==> config.mk <==
export PLATFORM = asap7
export DESIGN_NAME = input_spike_gen
export DESIGN_NICKNAME = d
export VERILOG_FILES = /design/src/rtl/snn_pkg.sv /design/src/rtl/lfsr32.sv /design/src/rtl/input_spike_gen.sv
export SDC_FILE = /design/constraint.sdc
export NUM_CORES = 1
export LEC_CHECK = 0
export BUFFER_PORTS_ARGS = -buffer_cell BUFx2_ASAP7_75t_R
export CORE_UTILIZATION = 50
export CORNER = BC
export CTS_CLUSTER_SIZE = 24
export DETAILED_ROUTE_END_ITERATION = 6
export PLACE_DENSITY = 0.69
export SLEW_MARGIN = 20
export SYNTH_ARGS = -nofsm -noshare
export SYNTH_HDL_FRONTEND = slang
export SYNTH_SLANG_ARGS = --single-unit
==> constraint.sdc <==
# times in ps, capacitances in fF
create_clock -name clk -period 1517 [get_ports clk]
set_input_delay 303.4 -clock clk [delete_from_list [all_inputs] [get_ports clk]]
set_output_delay 303.4 -clock clk [all_outputs]
set_load 2 [all_outputs]
==> src/rtl/snn_pkg.sv <==
// Shared types and constants for the SNN core.
// Holds the input spike generator state encoding and LFSR constants.
package snn_pkg;

    localparam logic [31:0] LFSR_TAPS         = 32'h8020_0003;
    localparam logic [31:0] DEFAULT_LFSR_SEED = 32'h0000_0001;

    typedef enum logic [1:0] {
        IDLE  = 2'd0,
        GEN   = 2'd1,
        VALID = 2'd2
    } spike_gen_state_t;

    // One Galois step, right-shifting; the mask has bit 31 set so the
    // map is invertible and a nonzero value never reaches zero.
    function automatic logic [31:0] lfsr_step(input logic [31:0] v);
        return v[0] ? ((v >> 1) ^ LFSR_TAPS) : (v >> 1);
    endfunction

endpackage

==> src/rtl/lfsr32.sv <==
// 32-bit Galois LFSR with synchronous load and step enable.
// Load wins over advance; the value holds when neither is asserted.
module lfsr32
    import snn_pkg::*;
#(
    parameter logic [31:0] RESET_VALUE = DEFAULT_LFSR_SEED
) (
    input  logic        clk,
    input  logic        rst,
    input  logic        load,
    input  logic [31:0] seed,
    input  logic        advance,
    output logic [31:0] value
);

    // Reload on load, step on advance, otherwise hold.
    always_ff @(posedge clk or posedge rst) begin
        if (rst) begin
            value <= RESET_VALUE;
        end else if (load) begin
            value <= seed;
        end else if (advance) begin
            value <= lfsr_step(value);
        end
    end

endmodule

==> src/rtl/input_spike_gen.sv <==
// Rate-coded input stage: one rate register per input, one LFSR
// compare per input per timestep, vector handed on via valid/ready.
module input_spike_gen
    import snn_pkg::*;
#(
    parameter int          NUM_INPUTS = 9,
    parameter int          RATE_WIDTH = 32,
    parameter logic [31:0] LFSR_SEED  = DEFAULT_LFSR_SEED
) (
    input  logic                          clk,
    input  logic                          rst,
    input  logic                          rate_wr_en,
    input  logic [$clog2(NUM_INPUTS)-1:0] rate_wr_addr,
    input  logic [RATE_WIDTH-1:0]         rate_wr_data,
    input  logic [31:0]                   sim_time,
    input  logic                          start,
    input  logic                          abort,
    output logic [NUM_INPUTS-1:0]         spikes,
    output logic                          spikes_valid,
    input  logic                          spikes_ready,
    output logic [31:0]                   timestep,
    output logic                          busy,
    output logic                          done
);

    localparam int AW = $clog2(NUM_INPUTS);
    localparam logic [AW-1:0] LAST_IDX = AW'(NUM_INPUTS - 1);

    spike_gen_state_t      state;
    logic [RATE_WIDTH-1:0] rate_q [NUM_INPUTS];
    logic [AW-1:0]         idx;
    logic [31:0]           sim_time_q;
    logic [31:0]           lfsr_value;
    logic                  lfsr_load;
    logic                  lfsr_adv;
    logic                  fire;

    // Seed is reloaded on every accepted start so runs are reproducible.
    assign lfsr_load = (state == IDLE) && start && !abort;
    assign lfsr_adv  = (state == GEN) && !abort;
    assign fire      = (lfsr_value <= rate_q[idx]);

    lfsr32 #(
        .RESET_VALUE(LFSR_SEED)
    ) u_lfsr (
        .clk    (clk),
        .rst    (rst),
        .load   (lfsr_load),
        .seed   (LFSR_SEED),
        .advance(lfsr_adv),
        .value  (lfsr_value)
    );

    // Rate register file: writable in any state, out-of-range ignored.
    always_ff @(posedge clk or posedge rst) begin
        if (rst) begin
            for (int i = 0; i < NUM_INPUTS; i++) begin
                rate_q[i] <= '0;
            end
        end else if (rate_wr_en && (32'(rate_wr_addr) < NUM_INPUTS)) begin
            rate_q[rate_wr_addr] <= rate_wr_data;
        end
    end

    // Run control: evaluate one input per GEN cycle, then present.
    always_ff @(posedge clk or posedge rst) begin
        if (rst) begin
            state        <= IDLE;
            idx          <= '0;
            sim_time_q   <= '0;
            spikes       <= '0;
            spikes_valid <= 1'b0;
            timestep     <= '0;
            busy         <= 1'b0;
            done         <= 1'b0;
        end else begin
            done <= 1'b0;
            if (abort) begin
                state        <= IDLE;
                spikes_valid <= 1'b0;
                busy         <= 1'b0;
            end else begin
                unique case (state)
                    IDLE: begin
                        if (start) begin
                            if (sim_time == 32'd0) begin
                                done <= 1'b1;
                            end else begin
                                sim_time_q <= sim_time;
                                timestep   <= '0;
                                idx        <= '0;
                                spikes     <= '0;
                                busy       <= 1'b1;
                                state      <= GEN;
                            end
                        end
                    end
                    GEN: begin
                        spikes[idx] <= fire;
                        idx         <= idx + 1'b1;
                        if (idx == LAST_IDX) begin
                            spikes_valid <= 1'b1;
                            state        <= VALID;
                        end
                    end
                    VALID: begin
                        if (spikes_ready) begin
                            spikes_valid <= 1'b0;
                            if (timestep == sim_time_q - 32'd1) begin
                                done  <= 1'b1;
                                busy  <= 1'b0;
                                state <= IDLE;
                            end else begin
                                timestep <= timestep + 32'd1;
                                idx      <= '0;
                                spikes   <= '0;
                                state    <= GEN;
                            end
                        end
                    end
                    default: begin
                        state <= IDLE;
                        busy  <= 1'b0;
                    end
                endcase
            end
        end
    end

endmodule

==> results.txt, run 1 <==
----------------------------------------------------
[Critical path]
  Arrival time at the worst endpoint ... 613 ps
  Required time at the endpoint of the critical path ... 1572 ps
  Setup crit end kind ... flop
  Critical path's largest stage delay ... 67 ps
  Cells along the critical path ... BUFx2 > OR4x1 > OR5x1 > OR3x1 > NOR2x1 > NOR2x1 > OR3x1 > AND2x2 > AO32x1 > NAND2x1 > AO21x1
  Critical Path Slowest Stage Cell ... AO32x1_ASAP7_75t_R
  Element type at the critical path start ... input port
  Internal reg-to-reg setup slack ... 968 ps
  Type of the worst setup path ... input port to flop
  Peak fanout along the critical path ... 14

[Timing]
  Final worst path period share ... 36.8%
  Time the worst path needs with I/O delays and setup ... 558 ps
  Setup tns final ... 0 ps
  Worst clock skew ... 7.70 ps
  Max Clock Freq ... 1790 MHz
  Worst max-slew margin expressed relative to the limit ... 12.6%
  Final setup violating endpoints ... 0
  RSZ-0062 raised after global routing ... no
  Actual transition at the worst max-transition pin ... 280 ps
  Final Hold Fails ... 0
  Final-report max-slew violation count ... 0

[Clocking]
  Clock slew at reported path FFs ... 13 ps
  Number of sinks on the clock net ... 402
  Clock tree from TritonCTS ... done
  Clock root cell ... BUFx8_ASAP7_75t_R
  Hold buffers post-CTS ... 0
  Clock latency on the worst-skew pair ... 72 ps
  H-tree depth ... 1
  Inserted Clock Buffers ... 22
  Post_cts resized ... 0
  Max Buffers Root-to-Sink ... 3
  Buffers inserted during post-CTS setup optimization ... 0

[Route]
  Routed wl M4 ... 802 um
  # DRC ... 0
  Via density per instance ... 7.88
  1st-iter DRT viols ... 712
  Avg WL per Cell ... 2.51 um
  Wire length on M2 ... 2810 um
  Number of routed nets with antenna violations ... 0
  Amount of wire on M3 after detailed routing ... 3810 um
  Final WL ... 7610 um
  Number of vias in the routed layout ... 23800
  Initial DRT Pass Iterations ... 4

[Logic synthesis]
  Unique masters post-synth ... 42
  #FFs+latches synth ... 402
  Yosys synthesis warning count ... 1
  Post-synthesis instance area ... 340 um2
  Sequential cell area fraction in the yosys report ... 44.8%
  Synthesized instance count ... 2398
  Share of synthesized registers carrying an async set or reset ... 100%
  Avg Cell Area, Syn ... 0.142 um2
  Main flop type after synthesis ... DFFASRHQNx1_ASAP7_75t_R

[Finish]
  Filler Cell Count ... 3446
  Fraction of final layout cells sized beyond drive strength 1 ... 30.5%
  Diode insertion count for antenna repair ... 0
  Cell area after layout ... 371 um2
  Final cell count without fillers ... 3027
  P&R area growth vs syn ... 8.95%
  NumNets Final ... 2846

[Place]
  Port-buffer cells ... 117
  Placer congestion estimate ... 0.589
  Total instance count after detailed placement ... 2987
  Instance area after placement ... 361 um2
  HPWL after DPL ... 4840 um

[GRT]
  Total congestion overflow after global routing ... 0
  Via count of the first global-routing pass ... 21100
  Wire length of the first global-routing pass ... 11700 um
  Pin count of the biggest net entering global routing ... 128
  All-Layer GR Usage ... 11.3%

[Floorplanning]
  Initial Utilization ... 50.4%
  Placeable core area ... 675 um2
  Die span in x ... 28.1 um
  Die outline area ... 789 um2
  Chip height ... 28.1 um
  Top-level I/O count ... 118
  Std-Cell Rows ... 96

[Worst hold path]
  Tightest Hold Check Type ... flop to flop

[Power and ir drop]
  VDD IR max ... 1.18 mV
  P per Cell Area ... 3710 nW/um2
  Leak pwr ... 191 nW

[Run status]
  Status ... complete, no violations

[Flow run]
  Number of violations of the max-capacitance limit ... 0

----------------------------------------------------
logic make-up (layout without fill, tap and decap cells):
| group | count (synthesis) | in the layout | share of synthesized area (%) |
|---|---|---|---|
| XOR/XNOR | 62 | 62 | 2.92 |
| other | 1 | 402 | 0.0129 |
| buffers and inverters | 388 | 375 | 6.68 |
| AND/OR/NAND/NOR | 816 | 816 | 21.6 |
| AO/OA/AOI/OAI | 725 | 725 | 23.8 |
| flip-flops | 402 | 402 | 44.8 |
| adder cells (fa/ha/maj) | 4 | 4 | 0.154 |
layout make-up:
class / count / area [um2] / area share, %
clock inverters: 6 / 0.496 / 0.134
tie cells: 402 / 17.6 / 4.74
flip-flops and latches: 402 / 152 / 41.1
clock buffers: 32 / 8.12 / 2.19
multi-input cells: 1607 / 165 / 44.6
inverters: 198 / 8.70 / 2.35
repair buffers: 139 / 11.2 / 3.01
well taps: 241 / 7.03 / 1.90
worst paths after layout:
check,from,to,depth (start not counted)
worst max register to register,idx[0],spikes[8],12
max in group asynchronous,rst,rate_q[131],4
min in group asynchronous,rst,rate_q[249],2
worst min-delay path,spikes[4],spikes[4],2
worst min register to register,spikes[4],spikes[4],2
worst max-delay path,sim_time[14],idx[3],11
synthesized netlist by cell type (all sizes together) (31+ instances only):
cell       number  area, um2
NAND2         512       44.8
DFFASRHQN     402        152
OA21          359       36.6
INV           198       8.66
BUF           190       14.1
OA211         126       14.7
AO21           78       6.82
OR3            65       5.70
OAI21          57       6.65
AND3           52       4.55
XNOR2          47       7.54
AND2           41       3.59
NOR2           38       3.32
OR2            31       2.71
through the flow:
stage	worst slack (ps)	hold slack [ps]	utilization, %	total power, mW
CTS	964	46.5	54.8	1.37
global placement	894	46.6	53.6	1.08
finish	959	46.1	54.9	1.38
floorplan	178	45.8	-	1.04
detailed placement	891	46.4	53.6	1.08
global route	945	48.4	54.9	1.41
per-layer routing:
layer / track usage, % / vias to the layer above / part of all wire (%)
M7: 0 / - / 0
M6: 0 / 0 / 0
M5: 1.89 / 2 / 2.5
M4: 2.16 / 143 / 11
M3: 23.5 / 1598 / 50
M2: 27.6 / 13600 / 37
M1: - / 8458 / -
critical path: cells and delay by family:
kind | cells | cell delay, ps
compound gates | 2 | 84
buf+inv | 1 | 14
simple gates | 8 | 203
sequential cells by signal, indices dropped and copies added, names as in the netlist:
| signal | count |
|---|---|
| spikes_valid | 1 |
| rate_q | 288 |
| sim_time_q | 32 |
| timestep | 32 |
| spikes | 9 |
| state | 2 |
| idx | 4 |
| u_lfsr.value | 32 |
| busy | 1 |
| done | 1 |
placed cells by master, fill, tap and decap left out, types with 41 or more instances in the layout:
| cell type | instances |
|---|---|
| OA21x2_ASAP7_75t_R | 359 |
| DFFASRHQNx1_ASAP7_75t_R | 402 |
| OAI21x1_ASAP7_75t_R | 57 |
| BUFx2_ASAP7_75t_R | 122 |
| OR3x1_ASAP7_75t_R | 57 |
| AND2x2_ASAP7_75t_R | 41 |
| XNOR2x2_ASAP7_75t_R | 47 |
| OA211x2_ASAP7_75t_R | 126 |
| TIEHIx1_ASAP7_75t_R | 402 |
| NAND2x1_ASAP7_75t_R | 512 |
| AND3x1_ASAP7_75t_R | 52 |
| INVx1_ASAP7_75t_R | 196 |
| AO21x1_ASAP7_75t_R | 78 |
where the power goes:
group	switching [mW]	total, mW	internal [mW]
Sequential	0.0873	0.557	0.470
Clock	0.142	0.293	0.151
Combinational	0.237	0.525	0.288
Note: power is estimated with default switching activity, not from simulation.
==> run 2: changes to the inputs <==
--- a/config.mk
+++ b/config.mk
@@ -5,12 +5,13 @@
 export SDC_FILE = /design/constraint.sdc
 export NUM_CORES = 1
 export LEC_CHECK = 0
+export ABC_AREA = 1
 export BUFFER_PORTS_ARGS = -buffer_cell BUFx2_ASAP7_75t_R
 export CORE_UTILIZATION = 50
 export CORNER = BC
 export CTS_CLUSTER_SIZE = 24
 export DETAILED_ROUTE_END_ITERATION = 6
-export PLACE_DENSITY = 0.69
+export PLACE_DENSITY = 0.72
 export SLEW_MARGIN = 20
 export SYNTH_ARGS = -nofsm -noshare
 export SYNTH_HDL_FRONTEND = slang
==> constraint.sdc (replaced) <==
# times in ps, capacitances in fF
create_clock -name clk -period 460 [get_ports clk]
set_input_delay 92 -clock clk [delete_from_list [all_inputs] [get_ports clk]]
set_output_delay 92 -clock clk [all_outputs]
set_load 2 [all_outputs]
==> results.txt, run 2 <==
----------------------------------------------------
[Clocking]
  Clock root cell ... BUFx8_ASAP7_75t_R
  Inserted Clock Buffers ... 23
  Clock latency on the worst-skew pair ... 78 ps
  Clock tree from TritonCTS ... done
  Clock slew at reported path FFs ... 14 ps
  Buffers inserted during post-CTS setup optimization ... 0
  Number of sinks on the clock net ... 402
  Post_cts resized ... 0
  Hold buffers post-CTS ... 0
  Max Buffers Root-to-Sink ... 3
  H-tree depth ... 1

[Critical path]
  Crit path buf inv count ... 2
  Critical Path Slowest Stage Cell ... DFFASRHQNx1_ASAP7_75t_R
  Type of the worst setup path ... flop to flop
  Worst path top cell family by delay ... simple AND/OR/NAND/NOR gates
  Cells along the critical path ... NAND2x2 > NOR2x2 > NAND2x2 > NOR3x2 > NAND3x1 > XOR2x1 > NOR2x1 > NAND3x1 > NOR3x1 > NAND2x1 > OAI21x1 > BUFx6f > NOR2x1 > INVx1 > OAI21x1
  Required time at the endpoint of the critical path ... 518 ps
  Peak fanout along the critical path ... 44
  Critical path's largest stage delay ... 67 ps
  Setup crit end kind ... flop
  Element type at the critical path start ... flop
  Arrival time at the worst endpoint ... 470 ps

[Logic synthesis]
  Sequential cell area fraction in the yosys report ... 41.1%
  Proportion of netlist area held by the largest area contributor ... 41.1%
  Main flop type after synthesis ... DFFASRHQNx1_ASAP7_75t_R
  Share of synthesized registers carrying an async set or reset ... 100%
  Post-synthesis instance area ... 371 um2
  Yosys synthesis warning count ... 1
  Unique masters post-synth ... 43
  Top-count cell post-synth ... NAND2x1_ASAP7_75t_R
  Avg Cell Area, Syn ... 0.136 um2
  Synthesized instance count ... 2735
  Top cell types by occurrence after synthesis ... 430 x NAND2x1_ASAP7_75t_R, 402 x DFFASRHQNx1_ASAP7_75t_R, 348 x NOR2x1_ASAP7_75t_R, 344 x INVx1_ASAP7_75t_R, 202 x OA21x2_ASAP7_75t_R
  Library cell with the largest summed area after synthesis ... DFFASRHQNx1_ASAP7_75t_R
  #FFs+latches synth ... 402
  Cell types occupying the most area after synthesis ... DFFASRHQNx1_ASAP7_75t_R 41%, NAND2x1_ASAP7_75t_R 10%, NOR2x1_ASAP7_75t_R 8.2%, OA21x2_ASAP7_75t_R 5.6%, OAI21x1_ASAP7_75t_R 4.7%

[Route]
  Via density per instance ... 7.44
  1st-iter DRT viols ... 506
  Amount of wire on M3 after detailed routing ... 4420 um
  Wire length on M2 ... 2940 um
  Avg WL per Cell ... 2.42 um
  # DRC ... 0
  Number of routed nets with antenna violations ... 0
  Number of vias in the routed layout ... 25600
  Final WL ... 8340 um
  Routed wl M4 ... 837 um
  Initial DRT Pass Iterations ... 4

[Floorplanning]
  Top-level I/O count ... 118
  Die outline area ... 855 um2
  Chip height ... 29.2 um
  Die span in x ... 29.2 um
  Placeable core area ... 735 um2
  Initial Utilization ... 50.5%
  Std-Cell Rows ... 100

[Worst hold path]
  Tightest Hold Check Type ... input port to asynchronous set/reset pin

[Timing]
  Actual transition at the worst max-transition pin ... 174 ps
  Time the worst path needs with I/O delays and setup ... 413 ps
  Final worst path period share ... 89.8%
  RSZ-0062 raised after global routing ... no
  Worst clock skew ... 11.5 ps
  Final setup violating endpoints ... 0
  Final Hold Fails ... 0
  Smallest hold slack ... 24.0 ps
  Setup tns final ... 0 ps
  Final-report max-slew violation count ... 0
  Worst max-slew margin expressed relative to the limit ... 45.5%
  Setup slack after layout ... 47.1 ps
  Max Clock Freq ... 2420 MHz

[Finish]
  Multi-input combinational cell area ... 191 um2
  Final cell count without fillers ... 3448
  Leading cell types in the layout, fill and taps excluded ... 422 x NAND2x1_ASAP7_75t_R, 402 x DFFASRHQNx1_ASAP7_75t_R, 402 x TIEHIx1_ASAP7_75t_R
  Register area ... 152 um2
  P&R area growth vs syn ... 10.1%
  Most frequent standard cell in the layout excluding fill and tap cells ... NAND2x1_ASAP7_75t_R
  Max reg flops ... 288
  Register containing the most flip-flops in the final layout ... rate_q
  Filler Cell Count ... 3780
  Diode insertion count for antenna repair ... 0
  Fraction of final layout cells sized beyond drive strength 1 ... 18.0%
  NumNets Final ... 3255

[GRT]
  Pin count of the biggest net entering global routing ... 111
  Via count of the first global-routing pass ... 23300
  Wire length of the first global-routing pass ... 12900 um
  Total congestion overflow after global routing ... 0
  All-Layer GR Usage ... 11.6%

[Place]
  Post-place setup slack ... 64.2 ps
  Placer congestion estimate ... 0.599
  Port-buffer cells ... 117
  Total instance count after detailed placement ... 3405
  HPWL after DPL ... 6090 um

[Power and ir drop]
  Leak pwr ... 203 nW
  P per Cell Area ... 12200 nW/um2
  VDD IR max ... 7.25 mV

[Flow run]
  Number of violations of the max-capacitance limit ... 0

[Run status]
  Status ... complete, no violations

----------------------------------------------------
run 2: stage by stage:
stage / instance area (um2) / utilization, % / total power, mW
after detailed placement: 399 / 54.3 / 4.00
after global placement: 399 / 54.3 / 3.97
after global routing: 409 / 55.6 / 5.14
final: 409 / 55.6 / 4.99
after CTS: 408 / 55.5 / 4.99
after floorplan: 389 / - / 3.73
run 2: layout make-up:
| class | count | area share (%) |
|---|---|---|
| tap | 251 | 1.79 |
| inverter | 352 | 3.82 |
| clock buffer | 33 | 2.02 |
| clock inverter | 8 | 0.250 |
| tie | 402 | 4.30 |
| sequential | 402 | 37.3 |
| multi-input combinational | 1819 | 46.6 |
| timing repair buffer | 181 | 3.89 |
run 2: worst paths after layout:
kind	startpoint	to	slack, ps	cells past startpoint
max	sim_time_q[0]	idx[3]	47	15
min	rst	spikes[3]	24	2
max reg2reg	sim_time_q[0]	idx[3]	47	15
min reg2reg	spikes[3]	spikes[3]	38	1
max in group asynchronous	rst	rate_q[275]	314	4
min in group clk	rate_wr_data[8]	rate_q[8]	29	2
run 2: cells by family after synthesis:
kind of cell    after synthesis  share of synthesized area [%]
flops                       402                           41.1
buf+inv                     513                           7.72
simple gates               1003                           26.2
other cells                   1                         0.0118
compound gates              757                           22.5
xor+xnor                     59                           2.55
run 2: worst register-to-register path: cells and delay by family, from the launching register on:
kind            cells  stage delay [ps]
simple gates       10              225
xor+xnor            1               23
buf+inv             2               53
flops               1               67
compound gates      2               28
run 2: power by group:
| part | switching [mW] | internal (mW) | leakage (nW) |
|---|---|---|---|
| sequential | 0.231 | 1.44 | 46.6 |
| combinational | 1.42 | 0.902 | 148 |
| clock | 0.490 | 0.512 | 8.73 |
| total | 2.14 | 2.85 | 203 |
run 2: per-layer routing:
metal / GRT usage (%) / share of wire (%) / vias up
M1: - / - / 9303
M2: 27.7 / 35 / 14600
M3: 25.5 / 53 / 1612
M4: 1.50 / 10 / 122
M5: 1.32 / 1.7 / 0
M6: 0 / 0 / 0
M7: 0 / 0 / -
==> run 3: changes to the inputs <==
--- a/config.mk
+++ b/config.mk
@@ -11,7 +11,7 @@
 export CORNER = BC
 export CTS_CLUSTER_SIZE = 24
 export DETAILED_ROUTE_END_ITERATION = 6
-export PLACE_DENSITY = 0.72
+export PLACE_DENSITY = 0.69
 export SLEW_MARGIN = 20
 export SYNTH_ARGS = -nofsm -noshare
 export SYNTH_HDL_FRONTEND = slang
==> constraint.sdc (replaced) <==
# times in ps, capacitances in fF
create_clock -name clk -period 420 [get_ports clk]
set_input_delay 84 -clock clk [delete_from_list [all_inputs] [get_ports clk]]
set_output_delay 84 -clock clk [all_outputs]
set_load 2 [all_outputs]
==> results.txt, run 3 (synthesis gave the netlist of run 2 again) <==
----------------------------------------------------
[Timing]
  Final Hold Fails ... 0
  Actual transition at the worst max-transition pin ... 166 ps
  Final-report max-slew violation count ... 0
  Setup tns final ... 0 ps
  Final worst path period share ... 92.8%
  RSZ-0062 raised after global routing ... no
  Worst max-slew margin expressed relative to the limit ... 48.2%
  Final setup violating endpoints ... 0
  Time the worst path needs with I/O delays and setup ... 390 ps
  Worst clock skew ... 10.4 ps
  Max Clock Freq ... 2560 MHz

[Clocking]
  Clock slew at reported path FFs ... 14 ps
  Inserted Clock Buffers ... 23
  Clock root cell ... BUFx8_ASAP7_75t_R
  Clock latency on the worst-skew pair ... 78 ps
  Hold buffers post-CTS ... 0
  Max Buffers Root-to-Sink ... 3
  Clock tree from TritonCTS ... done
  Post_cts resized ... 0
  H-tree depth ... 1
  Number of sinks on the clock net ... 402
  Buffers inserted during post-CTS setup optimization ... 0

[Floorplanning]
  Initial Utilization ... 50.5%
  Std-Cell Rows ... 100
  Die outline area ... 855 um2
  Top-level I/O count ... 118
  Die span in x ... 29.2 um
  Placeable core area ... 735 um2
  Chip height ... 29.2 um

[Run status]
  Status ... complete, no violations

[Finish]
  Diode insertion count for antenna repair ... 0
  Register containing the most flip-flops in the final layout ... rate_q
  Max reg flops ... 288
  P&R area growth vs syn ... 10.5%
  NumNets Final ... 3264
  Cell area after layout ... 410 um2
  Leading cell types in the layout, fill and taps excluded ... 422 x NAND2x1_ASAP7_75t_R, 402 x DFFASRHQNx1_ASAP7_75t_R, 402 x TIEHIx1_ASAP7_75t_R
  Fraction of final layout cells sized beyond drive strength 1 ... 18.2%
  Most frequent standard cell in the layout excluding fill and tap cells ... NAND2x1_ASAP7_75t_R

[Place]
  Port-buffer cells ... 117
  Instance area after placement ... 400 um2
  HPWL after DPL ... 6050 um
  Placer congestion estimate ... 0.604

[GRT]
  Via count of the first global-routing pass ... 23200
  Wire length of the first global-routing pass ... 12900 um
  Total congestion overflow after global routing ... 0
  Pin count of the biggest net entering global routing ... 135
  All-Layer GR Usage ... 11.5%

[Critical path]
  Worst reg2reg path endpoint ... spikes[0]
  Element type at the critical path start ... flop
  Start point of the critical path ... idx[0]
  Worst r2r path cells ... 17
  Peak fanout along the critical path ... 24
  Type of the worst setup path ... flop to flop
  Worst R2R Start ... idx[0]
  Capturing element of the worst setup path ... spikes[0]
  Internal reg-to-reg setup slack ... 30 ps
  Setup crit end kind ... flop
  Arrival time at the worst endpoint ... 455 ps
  Required time at the endpoint of the critical path ... 485 ps

[Route]
  Avg WL per Cell ... 2.39 um
  1st-iter DRT viols ... 620
  Number of vias in the routed layout ... 25400
  Via density per instance ... 7.36
  Initial DRT Pass Iterations ... 4
  # DRC ... 0
  Final WL ... 8260 um
  Number of routed nets with antenna violations ... 0

[Power and ir drop]
  Leak pwr ... 205 nW
  P per Cell Area ... 13500 nW/um2
  VDD IR max ... 8.49 mV

[Worst hold path]
  Tightest Hold Check Type ... input port to asynchronous set/reset pin

[Flow run]
  Number of violations of the max-capacitance limit ... 0

----------------------------------------------------
run 3: stage by stage:
step	power, mW	hold WS, ps	setup WS (ps)	util, %	std cells
finish	5.52	19.6	30.1	55.8	3458
global route	5.69	16.8	14.2	55.8	3458
CTS	5.52	17.2	31.9	55.8	3457
detailed placement	4.39	39.0	37.9	54.4	3415
global placement	4.37	38.3	42.0	54.4	3415
floorplan	4.09	36.9	68.8	-	3136
run 3: routing by layer:
metal / up-vias / wire length (um) / track usage, %
M2: 14500 / 2940 / 27.3
M7: - / 0 / 0
M4: 109 / 780 / 1.60
M3: 1546 / 4410 / 25.6
M6: 0 / 0 / 0
M1: 9322 / - / -
M5: 0 / 132 / 1.24
run 3: worst min path at each step:
stage	to	slack [ps]	cells after the start
after global placement	spikes[0]	38	1
after CTS	rate_q[20]	17	2
final	timestep[29]	20	2
after global routing	rate_q[20]	17	2
after floorplan	spikes[7]	37	1
after detailed placement	spikes[0]	39	1
run 3: power by group:
| group | switching (mW) | internal, mW | total (mW) | leakage [nW] |
|---|---|---|---|---|
| Sequential | 0.246 | 1.58 | 1.82 | 46.6 |
| Clock | 0.547 | 0.598 | 1.14 | 9.41 |
| Combinational | 1.55 | 0.999 | 2.55 | 149 |
run 3: worst max-delay path, stage by stage (launching register included):
cell and delay (ps):
DFFASRHQNx1_ASAP7_75t_R 70, INVx2_ASAP7_75t_R 30, BUFx6f_ASAP7_75t_R 27, NOR2x1_ASAP7_75t_R 14
OAI21x1_ASAP7_75t_R 9, NAND2x1_ASAP7_75t_R 15, AOI21x1_ASAP7_75t_R 11, AO21x1_ASAP7_75t_R 23
NAND2x1_ASAP7_75t_R 12, NOR2x1_ASAP7_75t_R 15, NAND2x1_ASAP7_75t_R 19, NOR2x1_ASAP7_75t_R 20
NAND2x1_ASAP7_75t_R 18, INVx1_ASAP7_75t_R 9, NAND2x1_ASAP7_75t_R 13, AOI21x1_ASAP7_75t_R 26
NAND2x1_ASAP7_75t_R 20, OAI21x1_ASAP7_75t_R 10
run 3: layout make-up:
class / count / area [um2]
flip-flops and latches: 402 / 152
tie cells: 402 / 17.6
repair buffers: 190 / 16.7
well taps: 251 / 7.32
clock buffers: 31 / 8.57
inverters: 352 / 15.6
clock inverters: 11 / 1.30
multi-input cells: 1819 / 191
fillers: 3847 / 325
